Note: the PDK is modified. The flow below ran on ASAP7 with modified .lib files, in which the cells' delays, pin capacitances and power were randomly rescaled. The results are therefore not those of the original ASAP7. The other PDK files (.lef, .gds, wire RC) are unchanged.

[config.mk]
export PLATFORM = asap7
export DESIGN_NAME = decoder_3to8_buf_flat
export DESIGN_NICKNAME = d
export VERILOG_FILES = /design/src/rtl/decoder_3to8_buf_if.sv /design/src/rtl/decoder_3to8_buf.sv /design/src/flat_wrapper.sv
export SDC_FILE = /design/constraint.sdc
export NUM_CORES = 1
export LEC_CHECK = 0
export ABC_AREA = 0
export BC_NLDM_LIB_FILES = /design/modified/asap7sc7p5t_AO_RVT_FF_nldm_211120.lib /design/modified/asap7sc7p5t_INVBUF_RVT_FF_nldm_220122.lib /design/modified/asap7sc7p5t_OA_RVT_FF_nldm_211120.lib /design/modified/asap7sc7p5t_SIMPLE_RVT_FF_nldm_211120.lib /design/modified/asap7sc7p5t_SEQ_RVT_FF_nldm_220123.lib
export BUFFER_PORTS_ARGS = -buffer_cell BUFx2_ASAP7_75t_R
export CAP_MARGIN = 40
export CORE_ASPECT_RATIO = 1.2
export CORE_UTILIZATION = 57
export CORNER = BC
export CTS_BUF_LIST = BUFx16f_ASAP7_75t_R
export DETAILED_ROUTE_END_ITERATION = 16
export MAX_ROUTING_LAYER = M5
export PLACE_DENSITY = 0.9
export SLEW_MARGIN = 20
export SYNTH_ARGS = -nofsm -noshare
export SYNTH_HDL_FRONTEND = slang
export SYNTH_SLANG_ARGS = --single-unit
export TNS_END_PERCENT = 10
[constraint.sdc]
# times in ps, capacitances in fF
create_clock -name clk -period 130 [get_ports clk]
set_input_delay 6.5 -clock clk [delete_from_list [all_inputs] [get_ports clk]]
set_output_delay 6.5 -clock clk [all_outputs]
set_load 2 [all_outputs]
[src/rtl/decoder_3to8_buf_if.sv]
// Handshake and output bundle for decoder_3to8_buf.
// The master drives codes in and watches the decoded output; the slave is the decoder.
interface decoder_3to8_buf_if #(
    parameter int DEPTH = 4
);
    localparam int CW = $clog2(DEPTH) + 1;

    logic          in_valid;
    logic          in_ready;
    logic [2:0]    in_code;
    logic [7:0]    out;
    logic          out_valid;
    logic [CW-1:0] count;
    logic          busy;
    logic          state_dbg;

    modport master (
        output in_valid, in_code,
        input  in_ready, out, out_valid, count, busy, state_dbg
    );

    modport slave (
        input  in_valid, in_code,
        output in_ready, out, out_valid, count, busy, state_dbg
    );
endinterface

[src/rtl/decoder_3to8_buf.sv]
// Buffered 3-to-8 decoder: codes queue in a small FIFO and each is driven out
// as a registered one-hot byte held for HOLD cycles, back-to-back when more are queued.
module decoder_3to8_buf #(
    parameter int DEPTH = 4,
    parameter int HOLD  = 1
) (
    input logic               clk,
    input logic               rst,
    decoder_3to8_buf_if.slave bus
);
    localparam int AW = (DEPTH > 1) ? $clog2(DEPTH) : 1;
    localparam int CW = $clog2(DEPTH) + 1;
    localparam int HW = (HOLD > 1) ? $clog2(HOLD) : 1;
    localparam logic [CW-1:0] DEPTH_C = CW'(DEPTH);
    localparam logic [HW-1:0] HOLD_LD = HW'(HOLD - 1);

    typedef enum logic {
        S_IDLE = 1'b0,
        S_HOLD = 1'b1
    } state_t;

    logic [2:0]    mem [DEPTH];
    logic [AW-1:0] wr_ptr;
    logic [AW-1:0] rd_ptr;
    logic [CW-1:0] count_q;
    logic [HW-1:0] hold_cnt;
    logic [7:0]    out_q;
    logic          out_valid_q;
    state_t        state;

    logic          ready_w;
    logic          push;
    logic          pop;
    logic [2:0]    head;

    // in_valid/in_ready: a code transfers on any rising edge where both are high.
    // in_ready depends only on the registered count, so a pop never frees a slot
    // in the same cycle.
    assign ready_w = (count_q < DEPTH_C);
    assign push    = bus.in_valid && ready_w;
    assign pop     = (count_q != '0) && ((state == S_IDLE) || (hold_cnt == '0));
    assign head    = mem[rd_ptr];

    always_ff @(posedge clk) begin
        if (push) begin
            mem[wr_ptr] <= bus.in_code;
        end
    end

    always_ff @(posedge clk or posedge rst) begin
        if (rst) begin
            wr_ptr      <= '0;
            rd_ptr      <= '0;
            count_q     <= '0;
            hold_cnt    <= '0;
            out_q       <= 8'h00;
            out_valid_q <= 1'b0;
            state       <= S_IDLE;
        end else begin
            if (push) begin
                wr_ptr <= wr_ptr + 1'b1;
            end
            if (pop) begin
                rd_ptr <= rd_ptr + 1'b1;
            end
            case ({push, pop})
                2'b10:   count_q <= count_q + 1'b1;
                2'b01:   count_q <= count_q - 1'b1;
                default: count_q <= count_q;
            endcase

            case (state)
                S_IDLE: begin
                    if (pop) begin
                        out_q       <= 8'h01 << head;
                        out_valid_q <= 1'b1;
                        hold_cnt    <= HOLD_LD;
                        state       <= S_HOLD;
                    end
                end
                S_HOLD: begin
                    if (hold_cnt != '0) begin
                        hold_cnt <= hold_cnt - 1'b1;
                    end else if (pop) begin
                        // Next word follows with no idle cycle in between.
                        out_q    <= 8'h01 << head;
                        hold_cnt <= HOLD_LD;
                    end else begin
                        out_q       <= 8'h00;
                        out_valid_q <= 1'b0;
                        state       <= S_IDLE;
                    end
                end
                default: state <= S_IDLE;
            endcase
        end
    end

    assign bus.in_ready  = ready_w;
    assign bus.out       = out_q;
    assign bus.out_valid = out_valid_q;
    assign bus.count     = count_q;
    assign bus.busy      = out_valid_q || (count_q != '0);
    assign bus.state_dbg = state;
endmodule
[src/flat_wrapper.sv]
// flat-port wrapper written by rule: the top's interface ports become plain ports
module decoder_3to8_buf_flat 
#(
    parameter int DEPTH = 4,
    parameter int HOLD  = 1
)
  (clk, rst, bus_in_valid, bus_in_code, bus_in_ready, bus_out, bus_out_valid, bus_count, bus_busy, bus_state_dbg);
  decoder_3to8_buf_if #(.DEPTH(DEPTH)) bus_i ();
  input logic clk;
  input logic rst;
  input wire logic [$bits(bus_i.in_valid)-1:0] bus_in_valid;
  input wire logic [$bits(bus_i.in_code)-1:0] bus_in_code;
  output wire logic [$bits(bus_i.in_ready)-1:0] bus_in_ready;
  output wire logic [$bits(bus_i.out)-1:0] bus_out;
  output wire logic [$bits(bus_i.out_valid)-1:0] bus_out_valid;
  output wire logic [$bits(bus_i.count)-1:0] bus_count;
  output wire logic [$bits(bus_i.busy)-1:0] bus_busy;
  output wire logic [$bits(bus_i.state_dbg)-1:0] bus_state_dbg;
  assign bus_i.in_valid = bus_in_valid;
  assign bus_i.in_code = bus_in_code;
  assign bus_in_ready = bus_i.in_ready;
  assign bus_out = bus_i.out;
  assign bus_out_valid = bus_i.out_valid;
  assign bus_count = bus_i.count;
  assign bus_busy = bus_i.busy;
  assign bus_state_dbg = bus_i.state_dbg;
  decoder_3to8_buf #(.DEPTH(DEPTH), .HOLD(HOLD)) u_core (.clk(clk), .rst(rst), .bus(bus_i));
endmodule
[asap7_excerpts/config.mk]
# Some lines of asap7/config.mk
# A value set with ?= is a default, which the design's own settings replace.
export DONT_USE_CELLS          = *x1p*_ASAP7* *xp*_ASAP7*
export DONT_USE_CELLS          += SDF* ICG*
export PLACE_DENSITY ?= 0.60
export MIN_ROUTING_LAYER       ?= M2
export MIN_CLK_ROUTING_LAYER   ?= M4
export MAX_ROUTING_LAYER       ?= M7
[asap7_excerpts/tech.lef]
# Some lines of asap7/lef/asap7_tech_1x_201209.lef
LAYER M1
  TYPE ROUTING ;
  DIRECTION VERTICAL ;
  PITCH 0.036 ;
  WIDTH 0.018 ;
END M1
LAYER M2
  TYPE ROUTING ;
  DIRECTION HORIZONTAL ;
  WIDTH 0.018 ;
  PITCH 0.045 0.036 ;
END M2
LAYER M3
  TYPE ROUTING ;
  DIRECTION VERTICAL ;
  PITCH 0.036 ;
  WIDTH 0.018 ;
END M3
LAYER M4
  TYPE ROUTING ;
  DIRECTION HORIZONTAL ;
  PITCH 0.048 ;
  WIDTH 0.024 ;
END M4
LAYER M5
  TYPE ROUTING ;
  DIRECTION VERTICAL ;
  PITCH 0.048 ;
  WIDTH 0.024 ;
END M5
LAYER M6
  TYPE ROUTING ;
  DIRECTION HORIZONTAL ;
  PITCH 0.064 ;
  WIDTH 0.032 ;
END M6
LAYER M7
  TYPE ROUTING ;
  DIRECTION VERTICAL ;
  PITCH 0.064 ;
  WIDTH 0.032 ;
  TYPE ROUTING ;
  DIRECTION VERTICAL ;
END M7
# Some lines of asap7/lef/asap7sc7p5t_28_R_1x_220121a.lef
SITE asap7sc7p5t
  CLASS CORE ;
  SIZE 0.054 BY 0.270 ;
END asap7sc7p5t
[asap7_excerpts/setRC.tcl]
# Some lines of asap7/setRC.tcl
# kohm/um and fF/um, for estimates until the routed wires are extracted.
set_layer_rc -layer M2 -resistance 4.62311E-02 -capacitance 1.84542E-01
set_layer_rc -layer M3 -resistance 3.63251E-02 -capacitance 1.53955E-01
set_layer_rc -layer M4 -resistance 2.03083E-02 -capacitance 1.89434E-01
set_layer_rc -layer M5 -resistance 1.93005E-02 -capacitance 1.71593E-01
set_layer_rc -layer M6 -resistance 1.18619E-02 -capacitance 1.76146E-01
set_layer_rc -layer M7 -resistance 1.25311E-02 -capacitance 1.47030E-01
set_wire_rc -signal -resistance 3.23151E-02 -capacitance 1.73323E-01
set_wire_rc -clock -resistance 5.13971E-02 -capacitance 1.44549E-01
[asap7_excerpts/modified/cells.lib]
/* modified .lib: these are not the original PDK's values */
/* An excerpt, not the whole library; the values are the modified ones that the flow read. Cells:
   for some kinds of gate, the type with the most instances after synthesis of the first run. It
   also covers part of the worst setup path after layout of the first run. Some of that path's arcs
   have their delay table, with only the index points near the path's slews and loads. The other
   tables are samples, cut to their first index points. Units and nominal conditions, the same in
   each file, are given once. Everything else is left out. */
/* /design/modified/asap7sc7p5t_AO_RVT_FF_nldm_211120.lib (modified) */
library (asap7sc7p5t_AO_RVT_FF_nldm_211120) {
  delay_model : table_lookup;
  capacitive_load_unit (1,ff);
  leakage_power_unit : "1pW";
  time_unit : "1ps";
  voltage_unit : "1V";
  nom_voltage : 0.77;
  lu_table_template (delay_template_7x7_x1) {
    variable_1 : input_net_transition;
    variable_2 : total_output_net_capacitance;
  }
  cell (AO21x1_ASAP7_75t_R) {
    area : 0.08748;
    leakage_power () {
      value : 142.706;
    }
    pin (Y) {
      direction : output;
      function : "(A1 * A2) + (B)";
      max_capacitance : 46.08;
      timing () {
        related_pin : "A1";
        timing_sense : positive_unate;
        timing_type : combinational;
        cell_rise (delay_template_7x7_x1) {
          index_1 ("5, 10, 20");
          index_2 ("0.72, 1.44, 2.88");
          values ( \
            "7.99858, 9.47414, 12.1171", \
            "8.5681, 10.0461, 12.6855", \
            "9.51106, 11.0161, 13.6836" \
          );
        }
      }
    }
    pin (A1) {
      direction : input;
      capacitance : 0.502206;
    }
    pin (A2) {
      direction : input;
      capacitance : 0.51368;
    }
    pin (B) {
      direction : input;
      capacitance : 0.513915;
    }
  }
}
/* /design/modified/asap7sc7p5t_INVBUF_RVT_FF_nldm_220122.lib (modified) */
library (asap7sc7p5t_INVBUF_RVT_FF_nldm_211120) {
  lu_table_template (delay_template_7x7_x1) {
    variable_1 : input_net_transition;
    variable_2 : total_output_net_capacitance;
  }
  power_lut_template (power_template_7x7_x1) {
    variable_1 : input_transition_time;
    variable_2 : total_output_net_capacitance;
  }
  cell (BUFx2_ASAP7_75t_R) {
    area : 0.0729;
    leakage_power () {
      value : 88.7182;
    }
    pin (Y) {
      direction : output;
      function : "A";
      max_capacitance : 92.16;
      timing () {
        related_pin : "A";
        timing_sense : positive_unate;
        timing_type : combinational;
        cell_fall (delay_template_7x7_x1) {
          index_1 ("5, 10");
          index_2 ("1.44, 2.88");
          values ( \
            "12.0556, 14.045", \
            "13.5297, 15.5206" \
          );
        }
      }
    }
    pin (A) {
      direction : input;
      capacitance : 0.55396;
    }
  }
  cell (INVx1_ASAP7_75t_R) {
    area : 0.04374;
    leakage_power () {
      value : 35.2255;
    }
    pin (Y) {
      direction : output;
      function : "!A";
      max_capacitance : 46.08;
      timing () {
        related_pin : "A";
        timing_sense : negative_unate;
        timing_type : combinational;
        cell_rise (delay_template_7x7_x1) {
          index_1 ("5, 10");
          index_2 ("0.72, 1.44");
          values ( \
            "3.60364, 4.97388", \
            "4.62915, 6.14069" \
          );
        }
      }
      internal_power () {
        related_pin : "A";
        rise_power (power_template_7x7_x1) {
          index_1 ("5, 10, 20");
          index_2 ("0.72, 1.44, 2.88");
          values ( \
            "0.215437, 0.221881, 0.227167", \
            "0.207429, 0.211307, 0.215232", \
            "0.210226, 0.211742, 0.213006" \
          );
        }
      }
    }
    pin (A) {
      direction : input;
      capacitance : 0.451253;
    }
  }
}
/* /design/modified/asap7sc7p5t_OA_RVT_FF_nldm_211120.lib (modified) */
library (asap7sc7p5t_OA_RVT_FF_nldm_211120) {
  lu_table_template (delay_template_7x7_x1) {
    variable_1 : input_net_transition;
    variable_2 : total_output_net_capacitance;
  }
  cell (OA21x2_ASAP7_75t_R) {
    area : 0.10206;
    leakage_power () {
      value : 142.072;
    }
    pin (Y) {
      direction : output;
      function : "(A1 * B) + (A2 * B)";
      max_capacitance : 92.16;
      timing () {
        related_pin : "A1";
        timing_sense : positive_unate;
        timing_type : combinational;
        cell_rise (delay_template_7x7_x1) {
          index_1 ("5, 10");
          index_2 ("1.44, 2.88");
          values ( \
            "9.15246, 10.6333", \
            "10.0077, 11.4889" \
          );
        }
      }
    }
    pin (A1) {
      direction : input;
      capacitance : 0.568888;
    }
    pin (A2) {
      direction : input;
      capacitance : 0.596611;
    }
    pin (B) {
      direction : input;
      capacitance : 0.585415;
    }
  }
}
/* /design/modified/asap7sc7p5t_SIMPLE_RVT_FF_nldm_211120.lib (modified) */
library (asap7sc7p5t_SIMPLE_RVT_FF_nldm_250407) {
  lu_table_template (delay_template_7x7) {
    variable_1 : input_net_transition;
    variable_2 : total_output_net_capacitance;
  }
  power_lut_template (power_template_7x7) {
    variable_1 : input_transition_time;
    variable_2 : total_output_net_capacitance;
  }
  cell (AND3x1_ASAP7_75t_R) {
    area : 0.08748;
    cell_leakage_power : 68.9961;
    leakage_power () {
      value : 68.9961;
    }
    pin (Y) {
      direction : output;
      function : "(A * B * C)";
      max_capacitance : 46.08;
      timing () {
        related_pin : "A";
        timing_sense : positive_unate;
        timing_type : combinational;
        cell_rise (delay_template_7x7) {
          index_1 ("20, 40, 80");
          index_2 ("5.76, 11.52");
          values ( \
            "18.5026, 26.5993", \
            "20.4722, 28.6027", \
            "23.0099, 31.2216" \
          );
        }
      }
    }
    pin (A) {
      direction : input;
      capacitance : 0.444259;
    }
    pin (B) {
      direction : input;
      capacitance : 0.416464;
    }
    pin (C) {
      direction : input;
      capacitance : 0.438884;
    }
  }
  cell (MAJx2_ASAP7_75t_R) {
    area : 0.13122;
    cell_leakage_power : 255.499;
    leakage_power () {
      value : 255.499;
    }
    pin (Y) {
      direction : output;
      function : "(A * B) + (A * C) + (B * C)";
      max_capacitance : 92.16;
      timing () {
        related_pin : "A";
        timing_sense : positive_unate;
        timing_type : combinational;
        cell_rise (delay_template_7x7) {
          index_1 ("5, 10, 20");
          index_2 ("1.44, 2.88");
          values ( \
            "9.54511, 11.0219", \
            "10.3747, 11.8492", \
            "12.0157, 13.4858" \
          );
        }
      }
    }
    pin (A) {
      direction : input;
      capacitance : 0.475264;
    }
    pin (B) {
      direction : input;
      capacitance : 0.900504;
    }
    pin (C) {
      direction : input;
      capacitance : 0.775483;
    }
  }
  cell (NAND2x1_ASAP7_75t_R) {
    area : 0.08748;
    cell_leakage_power : 112.455;
    leakage_power () {
      value : 112.455;
    }
    pin (Y) {
      direction : output;
      function : "(!A) + (!B)";
      max_capacitance : 46.08;
      timing () {
        related_pin : "B";
        timing_sense : negative_unate;
        timing_type : combinational;
        cell_fall (delay_template_7x7) {
          index_1 ("10, 20, 40");
          index_2 ("0.72, 1.44");
          values ( \
            "3.97734, 5.14998", \
            "4.81694, 6.37355", \
            "5.76886, 7.85786" \
          );
        }
      }
      internal_power () {
        related_pin : "B";
        rise_power (power_template_7x7) {
          index_1 ("5, 10");
          index_2 ("0.72, 1.44, 2.88");
          values ( \
            "0.401438, 0.438901, 0.473179", \
            "0.366135, 0.398638, 0.436444" \
          );
        }
      }
    }
    pin (A) {
      direction : input;
      capacitance : 0.722917;
    }
    pin (B) {
      direction : input;
      capacitance : 0.723969;
    }
  }
  cell (NOR2x1_ASAP7_75t_R) {
    area : 0.08748;
    cell_leakage_power : 42.2031;
    leakage_power () {
      value : 42.2031;
    }
    pin (Y) {
      direction : output;
      function : "(!A * !B)";
      max_capacitance : 46.08;
      timing () {
        related_pin : "A";
        timing_sense : negative_unate;
        timing_type : combinational;
        cell_rise (delay_template_7x7) {
          index_1 ("5, 10");
          index_2 ("0.72, 1.44, 2.88");
          values ( \
            "3.50086, 4.47556, 6.38194", \
            "4.12969, 5.1355, 7.05141" \
          );
        }
      }
    }
    pin (A) {
      direction : input;
      capacitance : 1.05676;
    }
    pin (B) {
      direction : input;
      capacitance : 1.07106;
    }
  }
  cell (OR3x1_ASAP7_75t_R) {
    area : 0.08748;
    cell_leakage_power : 127.412;
    leakage_power () {
      value : 127.412;
    }
    pin (Y) {
      direction : output;
      function : "(A) + (B) + (C)";
      max_capacitance : 46.08;
      timing () {
        related_pin : "A";
        timing_sense : positive_unate;
        timing_type : combinational;
        cell_rise (delay_template_7x7) {
          index_1 ("5, 10");
          index_2 ("0.72, 1.44, 2.88");
          values ( \
            "8.4877, 10.2562, 13.5709", \
            "9.68337, 11.4541, 14.7752" \
          );
        }
      }
    }
    pin (A) {
      direction : input;
      capacitance : 0.614473;
    }
    pin (B) {
      direction : input;
      capacitance : 0.576396;
    }
    pin (C) {
      direction : input;
      capacitance : 0.607492;
    }
  }
  cell (TIEHIx1_ASAP7_75t_R) {
    area : 0.04374;
    cell_leakage_power : 1.47889;
    leakage_power () {
      value : 1.47889;
    }
    pin (H) {
      direction : output;
      function : "1";
    }
  }
  cell (XOR2x2_ASAP7_75t_R) {
    area : 0.16038;
    cell_leakage_power : 182.955;
    leakage_power () {
      value : 182.955;
    }
    pin (Y) {
      direction : output;
      function : "(A * !B) + (!A * B)";
      max_capacitance : 92.16;
      timing () {
        related_pin : "A";
        timing_sense : non_unate;
        timing_type : combinational;
        cell_rise (delay_template_7x7) {
          index_1 ("5, 10");
          index_2 ("1.44, 2.88, 5.76");
          values ( \
            "21.8279, 24.2709, 28.4294", \
            "23.2145, 25.6613, 29.8191" \
          );
        }
      }
    }
    pin (A) {
      direction : input;
      capacitance : 0.965951;
    }
    pin (B) {
      direction : input;
      capacitance : 1.04929;
    }
  }
}
/* /design/modified/asap7sc7p5t_SEQ_RVT_FF_nldm_220123.lib (modified) */
library (asap7sc7p5t_SEQ_RVT_FF_nldm_220123) {
  lu_table_template (delay_template_7x7) {
    variable_1 : input_net_transition;
    variable_2 : total_output_net_capacitance;
  }
  power_lut_template (passive_power_template_7x1) {
    variable_1 : input_transition_time;
  }
  cell (DFFASRHQNx1_ASAP7_75t_R) {
    area : 0.37908;
    leakage_power () {
      value : 327.954;
    }
    pin (QN) {
      direction : output;
      function : "IQN";
      max_capacitance : 46.08;
      timing () {
        related_pin : "CLK";
        timing_sense : non_unate;
        timing_type : rising_edge;
        cell_rise (delay_template_7x7) {
          index_1 ("5, 10");
          index_2 ("2.88, 5.76, 11.52");
          values ( \
            "31.9507, 38.6285, 49.988", \
            "33.005, 39.6815, 51.0665" \
          );
        }
      }
    }
    pin (CLK) {
      direction : input;
      capacitance : 0.382396;
      internal_power () {
        when : "(!D * !RESETN * !SETN * !QN)";
        rise_power (passive_power_template_7x1) {
          index_1 ("5, 10");
          values ( \
            "0.49506, 0.487897" \
          );
        }
      }
    }
    pin (D) {
      direction : input;
      capacitance : 0.473806;
    }
    pin (RESETN) {
      direction : input;
      capacitance : 0.610211;
    }
    pin (SETN) {
      direction : input;
      capacitance : 0.88499;
    }
    ff (IQN,IQNN) {
      clear : "!SETN";
      clocked_on : "CLK";
      next_state : "!D";
      preset : "!RESETN";
    }
  }
}
(results with the modified .lib)
# --- After elaboration in Yosys (flattened, before gate mapping) ---
# Memory sizes are Yosys's and may differ from the RTL's.
# Index checks and enable logic that the tools add are counted.
word_totals:
  register_bits: 18
  mem_bits_rw: 12
  input_bits: 6
  out_inout_bits: 15
  word_cells: 47
  n_memories: 1
classes:
  n_addsub: 5
  magnitude_cmp: 1
  eq_ne: 5
  shifts: 1
  n_mux: 17
  n_bitwise: 2
  reduce_logical: 8
memory_table:
  columns: ["memory", "words", "word_bits", "read_ports", "rd_clocked_by_memory_dff", "wr", "line", "rtl"]
  rows:
  - ["u_core.mem", 4, 3, 1, 0, 1, "decoder_3to8_buf.sv:22", "logic [2:0] mem [DEPTH];"]
op_table:
  columns: ["operator", "count"]
  rows:
  - ["$mux 8", 3]
  - ["$pmux 8 s2", 1]
  - ["$mux 1", 9]
  - ["$shl 1x3->8 const A", 1]
  - ["$pmux 1 s2", 3]
  - ["$pmux 3 s2", 1]
  - ["$add 2x1->2 const B", 2]
  - ["$ne 2x2->1 const B", 2]
  - ["$add 3x1->3 const B", 1]
  - ["$lt 3x3->1 const B", 1]
  - ["$reduce_and 3->1", 1]
  - ["$reduce_bool 3->1", 1]
  - ["$sub 3x1->3 const B", 1]
  - ["$eq 2x1->1 const B", 1]
  - ["$eq 2x2->1 const B", 1]
  - ["$logic_and 1x1->1", 2]
  - ["$logic_or 1x1->1", 2]
  - ["$ne 2x1->1 const B", 1]
  - ["$not 1->1", 2]
  - ["$reduce_and 2->1", 1]
  - ["$reduce_bool 2->1", 1]
  - ["$sub 1x1->1 const B", 1]

# --- Depth between registers and ports, before layout ---
# Gate-level depths: netlist of the first run.
logic_depth:
  depth_word: 6
  ltp_mapped: 6
  ltp_nobuf: 4

# --- Worst setup path after synthesis of the first run ---
# Ideal clock, no wire load.
synth_path:
  path_type: "reg-to-reg"
  from: "register u_core.rd_ptr[0]"
  to: "register u_core.out_q[5] (netlist: u_core.bus.out[5])"
  setup_time_ps: 3.1
  arrival_ps: 112.0
  required_time_ps: 126.9
  setup_slack_ps: 14.9
  stages_incl_launch_ff: 6
  path_buffers: 2
  period_less_slack_ps: 115.1
  cell_sequence: "DFFASRHQNx1 -> BUFx6f -> OA211x2 -> OR2x2 -> AO33x2 -> BUFx6f"
synth_between:
  elab_chain_len: 5
  word_cells_on_any_way: 6
  classes_between: "1 x shift; 4 x mux; 1 x memory"
synth_lines:
  columns: ["element", "line", "rtl"]
  rows:
  - ["start, declared", "decoder_3to8_buf.sv:24", "logic [AW-1:0] rd_ptr;"]
  - ["start signal, assigned", "decoder_3to8_buf.sv:64", "rd_ptr <= rd_ptr + 1'b1;"]
  - ["$mem_v2 4x3 *", null, null]
  - ["$shl 1x3->8 *", "decoder_3to8_buf.sv:75, decoder_3to8_buf.sv:86", null]
  - ["$mux 8", "decoder_3to8_buf.sv:84", "end else if (pop) begin"]
  - ["$mux 8", "decoder_3to8_buf.sv:82", "if (hold_cnt != '0) begin"]
  - ["$pmux 8 s2 *", "decoder_3to8_buf.sv:72", "case (state)"]
  - ["end signal, assigned", "decoder_3to8_buf.sv:75", "out_q <= 8'h01 << head;"]
  - ["end signal, assigned", "decoder_3to8_buf.sv:86", "out_q <= 8'h01 << head;"]
  - ["end, declared", "decoder_3to8_buf.sv:27", "logic [7:0] out_q;"]
# Mark *: on every way between the ends. The rest lies on a longest branch, timed or not. The select of a mux whose other input is x is not followed.
# A chain may end at the register's enable or synchronous reset.

# --- Worst setup path in the final report of the first run ---
layout_path:
  from: "register u_core.count_q[2] (netlist: u_core.bus.count[2])"
  to: "output bus_busy"
layout_between:
  elab_chain_len: 2
layout_lines:
  columns: ["element", "line", "rtl"]
  rows:
  - ["start, declared", "decoder_3to8_buf.sv:25", "logic [CW-1:0] count_q;"]
  - ["start signal, assigned", "decoder_3to8_buf.sv:67", "2'b10: count_q <= count_q + 1'b1;"]
  - ["start signal, assigned", "decoder_3to8_buf.sv:68", "2'b01: count_q <= count_q - 1'b1;"]
  - ["start signal, assigned", "decoder_3to8_buf.sv:69", "default: count_q <= count_q;"]
  - ["$reduce_bool 3->1", "decoder_3to8_buf.sv:103", "assign bus.busy = out_valid_q || (count_q != '0);"]
  - ["$logic_or 1x1->1", "decoder_3to8_buf.sv:103", null]
  - ["end, declared", "flat_wrapper.sv:17", "output wire logic [$bits(bus_i.busy)-1:0] bus_busy;"]
# Every way passes these cells.

# --- The excerpt's cells in the synthesized netlist of the first run ---
synth_cells_by_type:
  columns: ["cell_type", "count", "total_area_um2"]
  rows:
  - ["INVx1", 23, 1.006]
  - ["DFFASRHQNx1", 17, 6.444]
  - ["NAND2x1", 15, 1.312]
  - ["NOR2x1", 9, 0.787]
  - ["AO21x1", 8, 0.700]
  - ["OA21x2", 7, 0.714]
  - ["BUFx2", 6, 0.437]
  - ["AND3x1", 5, 0.437]
  - ["OR3x1", 4, 0.350]
  - ["XOR2x2", 2, 0.321]
  - ["MAJx2", 1, 0.131]
  - ["TIEHIx1", 1, 0.044]
  - ["other types (17)", 45, 7.625]
  - ["total", 143, 20.310]

# --- Slew, load and delay along the final worst setup path of the first run ---
# Extracted parasitics: loads include the wires, and delays are computed at the effective capacitance, not at the whole load.
layout_launch:
  path_type: "reg-to-output"
  launch_clk_at_ps: 26.7
layout_arcs:
  columns: ["cell_type", "pins", "edges", "wire_delay_in_ps", "in_slew_ps", "fanout", "output_load_fF", "arc_delay_ps"]
  rows:
  - ["DFFASRHQNx1", "CLK -> QN", "rise -> rise", 0.0, 5.8, 8, 6.10, 39.3]
  - ["AND3x1", "A -> Y", "rise -> rise", 0.5, 32.3, 13, 10.53, 25.4]
  - ["NAND2x1", "B -> Y", "rise -> fall", 1.7, 37.7, 1, 0.58, 5.2]
  - ["BUFx2", "A -> Y", "fall -> fall", 0.0, 7.0, 1, 2.18, 13.6]
layout_capture:
  arrival_ps: 112.6
  required_time_ps: 123.5
  setup_slack_ps: 10.9

(results with the modified .lib)
==> results of run 1 <==
-- area by class of cell --
class	count	area, µm²
tie cells	17	0.744
multi-input cells	80	8.44
well taps	46	1.34
clock inverters	3	0.190
repair buffers	25	1.82
fillers	178	8.38
inverters	24	1.06
flip-flops and latches	29	9.94
clock buffers	5	1.60
-- cell families (layout without fill, tap and decap cells) --
logic type | after synthesis | in the layout | share of synthesized area
AND/OR/NAND/NOR | 43 | 43 | 0.191
AO/OA/AOI/OAI | 33 | 33 | 0.195
buffers and inverters | 33 | 57 | 0.0926
flip-flops | 29 | 29 | 0.490
XOR/XNOR | 3 | 3 | 0.0237
adder cells (fa/ha/maj) | 1 | 1 | 0.00646
other | 1 | 17 | 0.00215
-- where the power goes --
part / switching, mW / internal, mW / total (mW)
Combinational: 0.308 / 0.387 / 0.694
Clock: 0.134 / 0.423 / 0.557
Sequential: 0.108 / 0.808 / 0.916
Total: 0.549 / 1.62 / 2.17
-- worst min path at each step --
| stage | from | to | slack (ps) |
|---|---|---|---|
| 3_5_place_dp | bus_in_code[1] | u_core.mem[1][1] | 21 |
| 4_1_cts | bus_in_valid | u_core.bus.count[0] | 0.09 |
| 2_1_floorplan | bus_in_code[0] | u_core.mem[0][0] | 8 |
| 5_1_grt | bus_in_code[1] | u_core.mem[1][1] | 3 |
| 6_report | bus_in_code[1] | u_core.mem[1][1] | 4 |
| 3_3_place_gp | bus_in_code[1] | u_core.mem[3][1] | 21 |
-- metrics by stage --
| stage | power (mW) | util |
|---|---|---|
| 5_1_grt | 2.22 | 0.750 |
| 6_report | 2.17 | 0.750 |
| 2_1_floorplan | 1.54 | - |
| 3_5_place_dp | 1.61 | 0.686 |
| 3_3_place_gp | 1.59 | 0.686 |
| 4_1_cts | 2.17 | 0.748 |
-- metal layers --
layer	up-vias	part of all wire	wire length (µm)	GRT usage
M3	47	0.54	185	0.162
M5	0	0.032	11	0.0287
M7	-	0	0	-
M1	525	-	-	-
M6	0	0	0	-
M2	729	0.36	122	0.131
M4	14	0.059	20	0.0316
-- flip-flops by register name, indices dropped and copies added (netlist names) --
register,cells
u_core.bus.out,8
u_core.bus.state_dbg,1
u_core.mem,12
u_core.rd_ptr,2
u_core.bus.count,3
u_core.bus.out_valid,1
u_core.wr_ptr,2
-- cell usage after synthesis (all sizes together) --
library cell  instances  area [µm²]
INV                  24        1.06
DFFASRHQN            17        6.44
NAND2                15        1.31
DFFHQN               12        3.50
BUF                   9       0.816
NOR2                  9       0.787
AO21                  8       0.700
OA21                  7       0.714
OA211                 6       0.700
AND3                  5       0.437
AND2                  4       0.350
OR3                   4       0.350
AO31                  3       0.700
AO32                  3       0.350
OAI21                 3       0.350
AND4                  2       0.204
OR2                   2       0.175
XOR2                  2       0.321
AO33                  1       0.146
AOI22                 1       0.146
MAJ                   1       0.131
NOR3                  1       0.160
OA22                  1       0.146
OR4                   1       0.102
TIEHI                 1      0.0437
XNOR2                 1       0.160
-- worst reg2reg max path: cells and delay by family, from the launching register on --
family	cells	stage delay, ps
compound gates	2	22
flops	1	48
simple gates	2	32
==> results, run 1 <==
- The run finished with clean final reports.
- In this run the worst setup path terminates at bus_busy.
- The most frequent standard cell in the layout excluding fill and tap cells is BUFx2.
- The register-to-register setup slack is 19 ps.
- The total routing resource utilization after global routing is 0.0943.
- The startpoint type of the worst setup path is a flop.
- The fraction of layout instances using a drive strength above 1 is 0.339.
- The required time of the worst setup path is 124 ps.
- The number of non-filler instances in the completed layout is 229.
- The gate count of the mapped netlist is 143.
- The delay of the slowest cell on the worst path is 39 ps.
- The number of global-route vias before repair is 1291.
- The repair_antennas step left the layout with diodes totalling 0.
- The maximum operating frequency is 8.40 GHz.
- The signal on the critical path passes through AND3x1, NAND2x1, BUFx2.
- During I/O placement, the number of pins put on the boundary was 21.
- The number of clock buffers inserted by TritonCTS is 5.
- The initialized floorplan defines 23 standard-cell rows.
- The weighted congestion reported at the end of routability-driven placement is 0.545.
- Dividing the synthesized area by the synthesized cell count gives 0.142 µm².
- The worst pin sits at a relative slew slack of 0.820.
- The worst hold slack after final layout is 3.95 ps.
- The core footprint is 33.5 µm².
- For this run the aggregate overflow at the end of global routing stands at 0.
- The post-synthesis register bit count is 29.
- Clock tree synthesis found a total of 29 sinks.
- Together, buffers and inverters on the worst path number 1.
- After the first detailed-routing iteration, the DRC count stood at 26.
- The final hold violation count was 0.
- Dividing the detail-routed wire length by the instance count gives 1.48 µm.
- The routed design could run at a clock period as short as 119 ps.
- The final routed DRC violation total is 0.
- The cell type group with the largest total delay on the critical path is flip-flops.
- The root buffer cell chosen for the clock tree is BUFx16f.
- The slowest stage of the critical path belongs to the cell DFFASRHQNx1.
- The final wirelength is 340 µm.
- The maximum fanout along the worst path is 13.
- The final worst-path setup slack is 10.9 ps.
- The first global-routing pass estimated 578 µm of wire.
- The start point of the critical path is u_core.bus.count[2].
- After detailed placement, the total cell area comes to 23.0 µm².
- Along the worst hold path, the cell count comes to 3.
- The number of distinct library cell variants in the gate-level netlist after synthesis is 29.
- The reg-to-reg critical path startpoint is u_core.rd_ptr[0].
- The clock latency reported for the late side of the worst-skew pair is 27 ps.
- The post-route standard cell area excluding fillers is 25.2 µm².
- The path class of the lowest-slack min-delay path is in -> reg.
- The total negative slack for setup checks is 0 ps.
- From left edge to right edge, the die measures 7.45 µm.
- The power per standard cell area is 86200 nW/µm².
- The capturing element type of the critical path is an output port.
- Counting cells, the worst reg-to-reg path comes to 4.
- The count of final setup violators is 0.
- After clock tree synthesis, the flow added hold-fix buffers numbering 4.
- Leaving out fill and tap cells, the most frequent cells in the layout are BUFx2, INVx1, DFFASRHQNx1, TIEHIx1, NAND2x1.
- The buffer depth of the longest clock path is 2.
- The register clock-pin slew on the reported worst setup and hold paths is 6 ps.
- From bottom edge to top edge, the die measures 8.54 µm.
- Entering global routing, the biggest net connects 18 pins.
- The critical path crosses 3 cells after its start point.
- The count of pins over their slew limit is 0.
- Detailed placement finished with a half-perimeter wire length of 261 µm.
- The number of warnings printed during yosys synthesis is 1.
- On the final layout, the worst clock skew is 1.23 ps.
- In this run the critical register-to-register path is captured at u_core.bus.out[0].
- The final worst-path cycle share is 0.916.
- The cell area that synthesis handed to floorplanning was 20.3 µm².
- The average vias per placed instance is 5.74.
- The pre-CTS worst setup slack is 20.2 ps.
- In the final design database the tool counted 188 nets.
- The die covers 63.6 µm².
- TritonCTS built the clock tree.
- The count of input and output buffers is 20.
- Of the synthesized area, sequential elements account for 0.490.
- The via count is 1315.
- The number of placed instances, taps included, is 216.
- At the pin with the least slew margin, the transition time is 57.7 ps.
- The initial cell density of the core is 0.606.
- The count of H-tree levels built during CTS is 2.
- In this run the static leakage power is 18.1 nW.
- Data on the critical path arrives at its endpoint at 113 ps.
- The number of routed nets with antenna violations is 0.
- The max-capacitance violation count is 0.
- The number of gates resized after CTS is 0.
- The area growth from synthesis to layout is 23.8%.
- The number of search-and-repair iterations in the first detailed-routing pass is 2.
- The critical path in this run is classified as reg -> out.
- In this run the post-CTS setup repair buffer count came out at 0.
- Setup repair after global routing left no endpoint under its margin.
- The worst voltage drop across the vdd grid is 58.3 mV.
No activity file was read; power rests on OpenSTA's default activity.
==> run 2: changes to the inputs <==
- ABC_AREA: 0 -> 1
- CORE_UTILIZATION: 57 -> 58
- PLACE_DENSITY: 0.9 -> 0.91
(results with the modified .lib)
==> run 2 against run 1 <==
Effect of this change: core utilization shrank 1.3 points; cell count rose by 16%; worst hold slack got worse by 2.1 ps; global-route usage shrank 0.76 points; clock-buffer cell count unchanged.
==> results, run 2 <==
- Status: complete, no violations (unchanged).
- The number of routed nets with antenna violations is 0 (unchanged).
- The area growth from synthesis to layout is 21.8% (was 23.8%).
- The area occupied by multi-input gates is 11.1 µm² (was 8.44 µm²).
- The worst voltage drop across the vdd grid is 37.5 mV (was 58.3 mV).
- The vertical die dimension came to 8.95 µm (was 8.54 µm).
- The final worst-path cycle share is 0.807 (was 0.916).
- The weighted congestion reported at the end of routability-driven placement is 0.534 (was 0.545).
- The final hold violation count came to 0 (unchanged).
- The gate count of the mapped netlist was 173 (was 143).
- The register clock-pin slew on the reported worst setup and hold paths is 6 ps (about the same).
- The number of clock buffers inserted by TritonCTS is 5 (unchanged).
- The total negative slack for setup checks was 0 ps (unchanged).
- The actual transition at the worst max-transition pin came to 57.9 ps (was 57.7 ps).
- The startpoint type of the worst setup path is a flop (unchanged).
- The clock tree root buffer cell is BUFx16f (unchanged).
- The fraction of registers with async set/reset came to 0.586 (unchanged).
- The source of the worst hold timing path is bus_in_code[1] (unchanged).
- The via count was 1401 (was 1315).
- The initial cell density of the core is 0.605 (was 0.606).
- The most frequent standard cell in the layout excluding fill and tap cells is NAND2x1 (was BUFx2).
- The number of non-filler instances in the completed layout came to 266 (was 229).
- The part of the Yosys area used for sequential elements is 0.425 (was 0.490).
- The standard-cell row count is 25 (was 23).
- Leading cell types in the layout, fill and taps excluded: NAND2x1, INVx1, BUFx2 (was BUFx2, INVx1, DFFASRHQNx1, TIEHIx1, NAND2x1).
- The clock tree from TritonCTS is done (unchanged).
- The number of antenna cells inserted is 0 (unchanged).
- The post-route standard cell area excluding fillers is 28.5 µm² (was 25.2 µm²).
- Setup repair after global routing missed its margin: no (unchanged).
- The final wirelength came to 329 µm (was 340 µm).
- The amount of wire on M3 after detailed routing is 180 µm (was 185 µm).
- The post-layout net count is 221 (was 188).
- The global route total overflow is 0 (unchanged).
- The final critical-path required period is 105 ps (was 119 ps).
- The start point of the critical path is u_core.bus.count[2] (unchanged).
- The post-layout utilization of the core is 0.737 (was 0.750).
- The fraction of layout instances using a drive strength above 1 was 0.287 (was 0.339).
- The core footprint was 38.6 µm² (was 33.5 µm²).
- The count of final setup violators was 0 (unchanged).
- The normalized max-slew margin is 0.819 (was 0.820).
- The count of input and output buffers was 20 (unchanged).
- The prevailing post-synth register cell is DFFASRHQNx1 (unchanged).
- The average vias per placed instance came to 5.27 (was 5.74).
- The largest net degree at the start of global routing is 18 (unchanged).
- The number of distinct library cell variants in the gate-level netlist after synthesis is 26 (was 29).
- The total placed cells including tap cells is 253 (was 216).
- The average footprint of a synthesized cell is 0.135 µm² (was 0.142 µm²).
- The compound-gate portion of the synthesized area is 0.156 (was 0.195).
- The max-capacitance violation count is 0 (unchanged).
- The top-area cell type share of the netlist area came to 0.276 (was 0.317).
- The static power due to leakage is 20.0 nW (was 18.1 nW).
- The M4 layer usage reported by global route is 0.0317 (was 0.0316).
- The total routing resource utilization after global routing came to 0.0867 (was 0.0943).
- The path class of the lowest-slack min-delay path is in -> reg (unchanged).
- The DRC violation total after the first TritonRoute iteration is 7 (was 26).
- The required time of the worst setup path is 124 ps (about the same).
- Top cells by area in the synthesized netlist: DFFASRHQNx1, DFFHQNx1, OAI21x1 (was DFFASRHQNx1, DFFHQNx1, NAND2x1).
- The number of search-and-repair iterations in the first detailed-routing pass came to 2 (unchanged).
- The cell area after technology mapping is 23.4 µm² (was 20.3 µm²).
- The count of H-tree levels built during CTS is 2 (unchanged).
- The global-route wire length before repair was 566 µm (was 578 µm).
- The simple-gate area share of the yosys netlist came to 0.279 (was 0.191).
- The data arrival time of the critical path is 98 ps (was 113 ps).
- The post-synthesis share of cell area spent on xor and xnor gates came to 0.0349 (was 0.0237).
- The worst-case clock skew is 1.70 ps (was 1.23 ps).
- The power per standard cell area is 82700 nW/µm² (was 86200 nW/µm²).
- The register with the most flip-flops is u_core.mem (unchanged).
- The post-synthesis register bit count is 29 (unchanged).
- The reg-to-reg critical path startpoint is u_core.rd_ptr[1] (was u_core.rd_ptr[0]).
- The routing usage on M3 is 0.146 (was 0.162).
- The average routed wire per standard cell is 1.24 µm (was 1.48 µm).
- The total routed wire length on the M2 layer came to 115 µm (was 122 µm).
- The maximum operating frequency is 9.53 GHz (was 8.40 GHz).
- The standard cell area after detailed placement is 26.2 µm² (was 23.0 µm²).
- The buffer depth of the longest clock path is 2 (unchanged).
- The largest family of logic cells by synthesized area is simple AND/OR/NAND/NOR gates (was compound AO/OA/AOI/OAI gates).
- The busiest layer in global routing is M3 (unchanged).
- The capturing element type of the critical path is an output port (unchanged).
- The cell accounting for the most synthesized area was DFFASRHQNx1 (unchanged).
- The M2 track demand over resource in global routing is 0.120 (was 0.131).
- The number of warnings printed during yosys synthesis is 1 (unchanged).
- The number of global-route vias before repair is 1366 (was 1291).
- The category of the most critical setup path was reg -> out (unchanged).
- The maximum fanout along the worst path is 7 (was 13).
- Most frequent cells after synthesis: NAND2x1, INVx1, OAI21x1, NOR2x1, DFFASRHQNx1 (was INVx1, DFFASRHQNx1, NAND2x1, DFFHQNx1, NOR2x1).
- The total number of clock tree sinks was 29 (unchanged).
- The die outline area is 69.8 µm² (was 63.6 µm²).
- The placed wire-length estimate after detailed placement is 253 µm (was 261 µm).
- The adder-cell share of the synthesized area is 0.00561 (was 0.00646).
- The chip width is 7.79 µm (was 7.45 µm).
- The register cell area after layout is 9.94 µm² (unchanged).
- The count of pins over their slew limit is 0 (unchanged).
- The M4 wirelength from detailed routing was 21 µm (was 20 µm).
- The most frequent cell after synthesis is NAND2x1 (was INVx1).
- The number of primary I/O pins was 21 (unchanged).
- The fill cell instance count of the final layout is 206 (was 178).
- The clock latency reported for the late side of the worst-skew pair was 27 ps (about the same).
- The final routed DRC violation total is 0 (unchanged).
- The flip-flop count of the largest register, all copies and words added is 12 (unchanged).
run 2: path summary, 6_finish.rpt:
check	endpoint	slack [ps]	cells after the start
worst max-delay path	bus_busy	25	3
worst min-delay path	u_core.mem[1][1]	2	4
worst max register to register	u_core.bus.out[0]	28	7
worst min register to register	u_core.mem[1][2]	23	1
max in group asynchronous	u_core.wr_ptr[0]	113	3
min in group asynchronous	u_core.bus.out[5]	7	3
run 2: final cells by class:
cell class | instances | area share
clock buffers | 5 | 0.0564
clock inverters | 3 | 0.00871
inverters | 29 | 0.0502
multi-input cells | 107 | 0.391
flip-flops and latches | 29 | 0.349
well taps | 50 | 0.0512
tie cells | 17 | 0.0261
repair buffers | 26 | 0.0671
run 2: metrics by stage:
stage	setup WS (ps)	power, mW	hold slack, ps
2_1_floorplan	36.8	1.73	6.81
3_3_place_gp	31.5	1.77	18.1
3_5_place_dp	29.3	1.79	18.6
4_1_cts	25.6	2.37	0.915
5_1_grt	23.3	2.42	1.07
6_report	25.1	2.36	1.82
run 2: cells by family (layout without fill, tap and decap cells):
logic type               count (synthesis)  count (layout)
AO/OA/AOI/OAI                           32              32
AND/OR/NAND/NOR                         69              69
buffers and inverters                   36              63
XOR/XNOR                                 5               5
other                                    1              17
flip-flops                              29              29
adder cells (fa/ha/maj)                  1               1
run 2: worst max-delay path: stages (launching register included):
cell         delay, ps
DFFASRHQNx1         36
AND3x2              18
NAND2x1              4
BUFx2               13
run 2: routing by layer:
metal  share of wire  vias up
M5             0.033        0
M1                 -      586
M4             0.064       17
M7                 0        -
M3              0.55       40
M2              0.35      758
M6                 0        0
run 2: report_power, final:
group	switching [mW]	internal, mW	total, mW
Combinational	0.480	0.387	0.867
Clock	0.140	0.431	0.571
Sequential	0.119	0.797	0.917
Total	0.740	1.61	2.36
run 2: what timing repair did:
| item | CTS | global route |
|---|---|---|
| setup buffers | 0 | 0 |
| resized for setup | 0 | 0 |
| hold buffers | 5 | 0 |
| hold endpoints to repair | 30 | 0 |
==> run 3: changes to the inputs <==
- clock period: 130 -> 100 ps (I/O delays scaled with it)
(results with the modified .lib)
==> run 3 against run 2 <==
Effect of this change: core utilization up 1.7 points; worst hold slack better by 0.79 ps; largest power group is now combinational cells; register-to-register slack worse by 20 ps; wire length down 1.5%; clock skew up 0.074 ps; sequential power up 25%; global-route usage up 0.15 points; clock power up 30%; design area up 2.4%; die area unchanged; via count down 0.43%; cell count up 2.3%.
==> results, run 3 (synthesized netlist as in run 2, its figures left out) <==
- The worst hold endpoint was u_core.mem[1][2] (was u_core.mem[1][1]).
- The standard-cell row count is 25 (unchanged).
- The hold-critical path depth was 4 (unchanged).
- The total routing resource utilization after global routing is 0.0882 (was 0.0867).
- The final worst-path setup slack is 3.77 ps (was 25.1 ps).
- The die outline area is 69.8 µm² (unchanged).
- The area growth from synthesis to layout is 24.6% (was 21.8%).
- The count of input and output buffers is 20 (unchanged).
- The register cell area after layout is 9.94 µm² (unchanged).
- The register-to-register setup slack is 8 ps (was 28 ps).
- The number of search-and-repair iterations in the first detailed-routing pass is 2 (unchanged).
- The number of routed nets with antenna violations is 0 (unchanged).
- The clock latency reported for the late side of the worst-skew pair was 27 ps (about the same).
- The final hold violation count is 0 (unchanged).
- The post-layout net count is 227 (was 221).
- The via count is 1395 (was 1401).
- The total negative slack for setup checks came to 0 ps (unchanged).
- The global-route wire length before repair came to 587 µm (was 566 µm).
- The count of pins over their slew limit came to 0 (unchanged).
- The register clock-pin slew on the reported worst setup and hold paths is 6 ps (about the same).
- The fill cell instance count of the final layout was 174 (was 206).
- The post-layout utilization of the core is 0.754 (was 0.737).
- Setup repair after global routing missed its margin: no (unchanged).
- The startpoint type of the worst setup path is a flop (unchanged).
- The clock tree root buffer cell is BUFx16f (unchanged).
- The flip-flop count of the largest register, all copies and words added was 12 (unchanged).
- The average vias per placed instance is 5.13 (was 5.27).
- The global route total overflow is 0 (unchanged).
- The total number of clock tree sinks is 29 (unchanged).
- The standard cell area after detailed placement is 26.5 µm² (was 26.2 µm²).
- The worst hold slack after final layout is 2.62 ps (was 1.82 ps).
- The final wirelength is 324 µm (was 329 µm).
- The static power due to leakage came to 20.8 nW (was 20.0 nW).
- Of the available clock period, the critical path in the final layout requires 0.962.
- The chip width is 7.79 µm (unchanged).
- The count of H-tree levels built during CTS came to 2 (unchanged).
- The number of antenna cells inserted came to 0 (unchanged).
- The number of gates resized after CTS is 0 (unchanged).
- Status: complete, no violations (unchanged).
- Leading cell types in the layout, fill and taps excluded: NAND2x1, BUFx2, INVx1 (was NAND2x1, INVx1, BUFx2).
- The register with the most flip-flops is u_core.mem (unchanged).
- The initial cell density of the core was 0.605 (unchanged).
- The area occupied by multi-input gates is 11.1 µm² (unchanged).
- The pre-CTS worst setup slack came to 10.5 ps (was 29.3 ps).
- The data arrival time of the critical path is 91 ps (was 98 ps).
- The path class of the lowest-slack min-delay path is in -> reg (unchanged).
- The worst voltage drop across the vdd grid is 58.1 mV (was 37.5 mV).
- The fraction of layout instances using a drive strength above 1 came to 0.306 (was 0.287).
- The vertical die dimension was 8.95 µm (unchanged).
- The core footprint is 38.6 µm² (unchanged).
- The number of global-route vias before repair was 1400 (was 1366).
- The path depth of the worst reg2reg path was 7 (unchanged).
- The placed wire-length estimate after detailed placement is 246 µm (was 253 µm).
- The number of primary I/O pins is 21 (unchanged).
- The power per standard cell area is 107000 nW/µm² (was 82700 nW/µm²).
- The worst-case clock skew was 1.78 ps (was 1.70 ps).
- The average routed wire per standard cell is 1.19 µm (was 1.24 µm).
- The maximum fanout along the worst path came to 4 (was 7).
- The actual transition at the worst max-transition pin is 57.7 ps (was 57.9 ps).
- The required time of the worst setup path is 95 ps (was 124 ps).
- The source of the worst hold timing path is bus_in_code[2] (was bus_in_code[1]).
- The normalized max-slew margin is 0.820 (was 0.819).
- The reg-to-reg critical path startpoint is u_core.rd_ptr[1] (unchanged).
- The endpoint of the most critical register-to-register path is u_core.bus.out[0] (unchanged).
- The max-capacitance violation count is 0 (unchanged).
- The DRC violation total after the first TritonRoute iteration came to 15 (was 7).
- The count of final setup violators is 0 (unchanged).
- The clock tree from TritonCTS is done (unchanged).
- The post-route standard cell area excluding fillers is 29.1 µm² (was 28.5 µm²).
- The maximum operating frequency is 10.4 GHz.
- The weighted congestion reported at the end of routability-driven placement is 0.535 (was 0.534).
- The category of the most critical setup path was reg -> out (unchanged).
- The largest net degree at the start of global routing is 18 (unchanged).
- The number of clock buffers inserted by TritonCTS is 5 (unchanged).
- The worst path needs 96.2 ps of the cycle, external delays included.
- The capturing element type of the critical path is an output port (unchanged).
- The buffer depth of the longest clock path is 2 (unchanged).
- The final routed DRC violation total came to 0 (unchanged).
## run 3: cell count changes in the layout (fill, tap and decap cells not counted), sizes merged
cell | before | now
BUF | 31 | 37
## run 3: how the worst max path moves through the flow
stage / from / end / slack (ps) / depth (start not counted)
2_1_floorplan: u_core.bus.count[2] / u_core.mem[3][1] / 7 / 5
3_3_place_gp: u_core.rd_ptr[1] / u_core.bus.out[4] / 12 / 6
3_5_place_dp: u_core.rd_ptr[1] / u_core.bus.out[6] / 10 / 6
4_1_cts: u_core.bus.count[1] / bus_busy / 1 / 3
5_1_grt: u_core.bus.count[0] / bus_busy / 1 / 3
6_report: u_core.bus.count[0] / bus_busy / 4 / 3
## run 3: timing repair
action	in CTS	in global routing
setup endpoints to repair	1	1
endpoints found under the hold margin	30	0
setup buffers	1	1
hold buffers	7	0
## run 3: where the power goes
group          internal [mW]  switching (mW)  leakage [nW]
logic                  0.545           0.666          12.6
clock network          0.560           0.182          1.86
registers               1.04           0.118          6.31
total                   2.14           0.966          20.8
## run 3: worst max-delay path, stage by stage (launching register included)
cell and delay [ps]:
DFFASRHQNx1 31, AND3x2 16, NAND2x1 4, BUFx2 13
## run 3: layout make-up
| cell class | instances | area share |
|---|---|---|
| multi-input combinational | 107 | 0.382 |
| sequential | 29 | 0.341 |
| timing repair buffer | 32 | 0.0886 |
| clock buffer | 5 | 0.0551 |
| tap | 50 | 0.0501 |
| inverter | 29 | 0.0490 |
| tie | 17 | 0.0255 |
| clock inverter | 3 | 0.00851 |
## run 3: layer usage
| metal | share of wire | up-vias | GRT usage | routed length [µm] |
|---|---|---|---|---|
| M1 | - | 598 | - | - |
| M6 | 0 | 0 | - | 0 |
| M4 | 0.077 | 18 | 0.0335 | 25 |
| M7 | 0 | - | - | 0 |
| M5 | 0.034 | 0 | 0.0237 | 11 |
| M3 | 0.53 | 50 | 0.143 | 172 |
| M2 | 0.35 | 729 | 0.130 | 115 |
## run 3: through the flow
step | power, mW | cells
5_1_grt | 3.21 | 272
6_report | 3.11 | 272
2_1_floorplan | 2.25 | 189
3_3_place_gp | 2.35 | 255
3_5_place_dp | 2.37 | 255
4_1_cts | 3.12 | 271
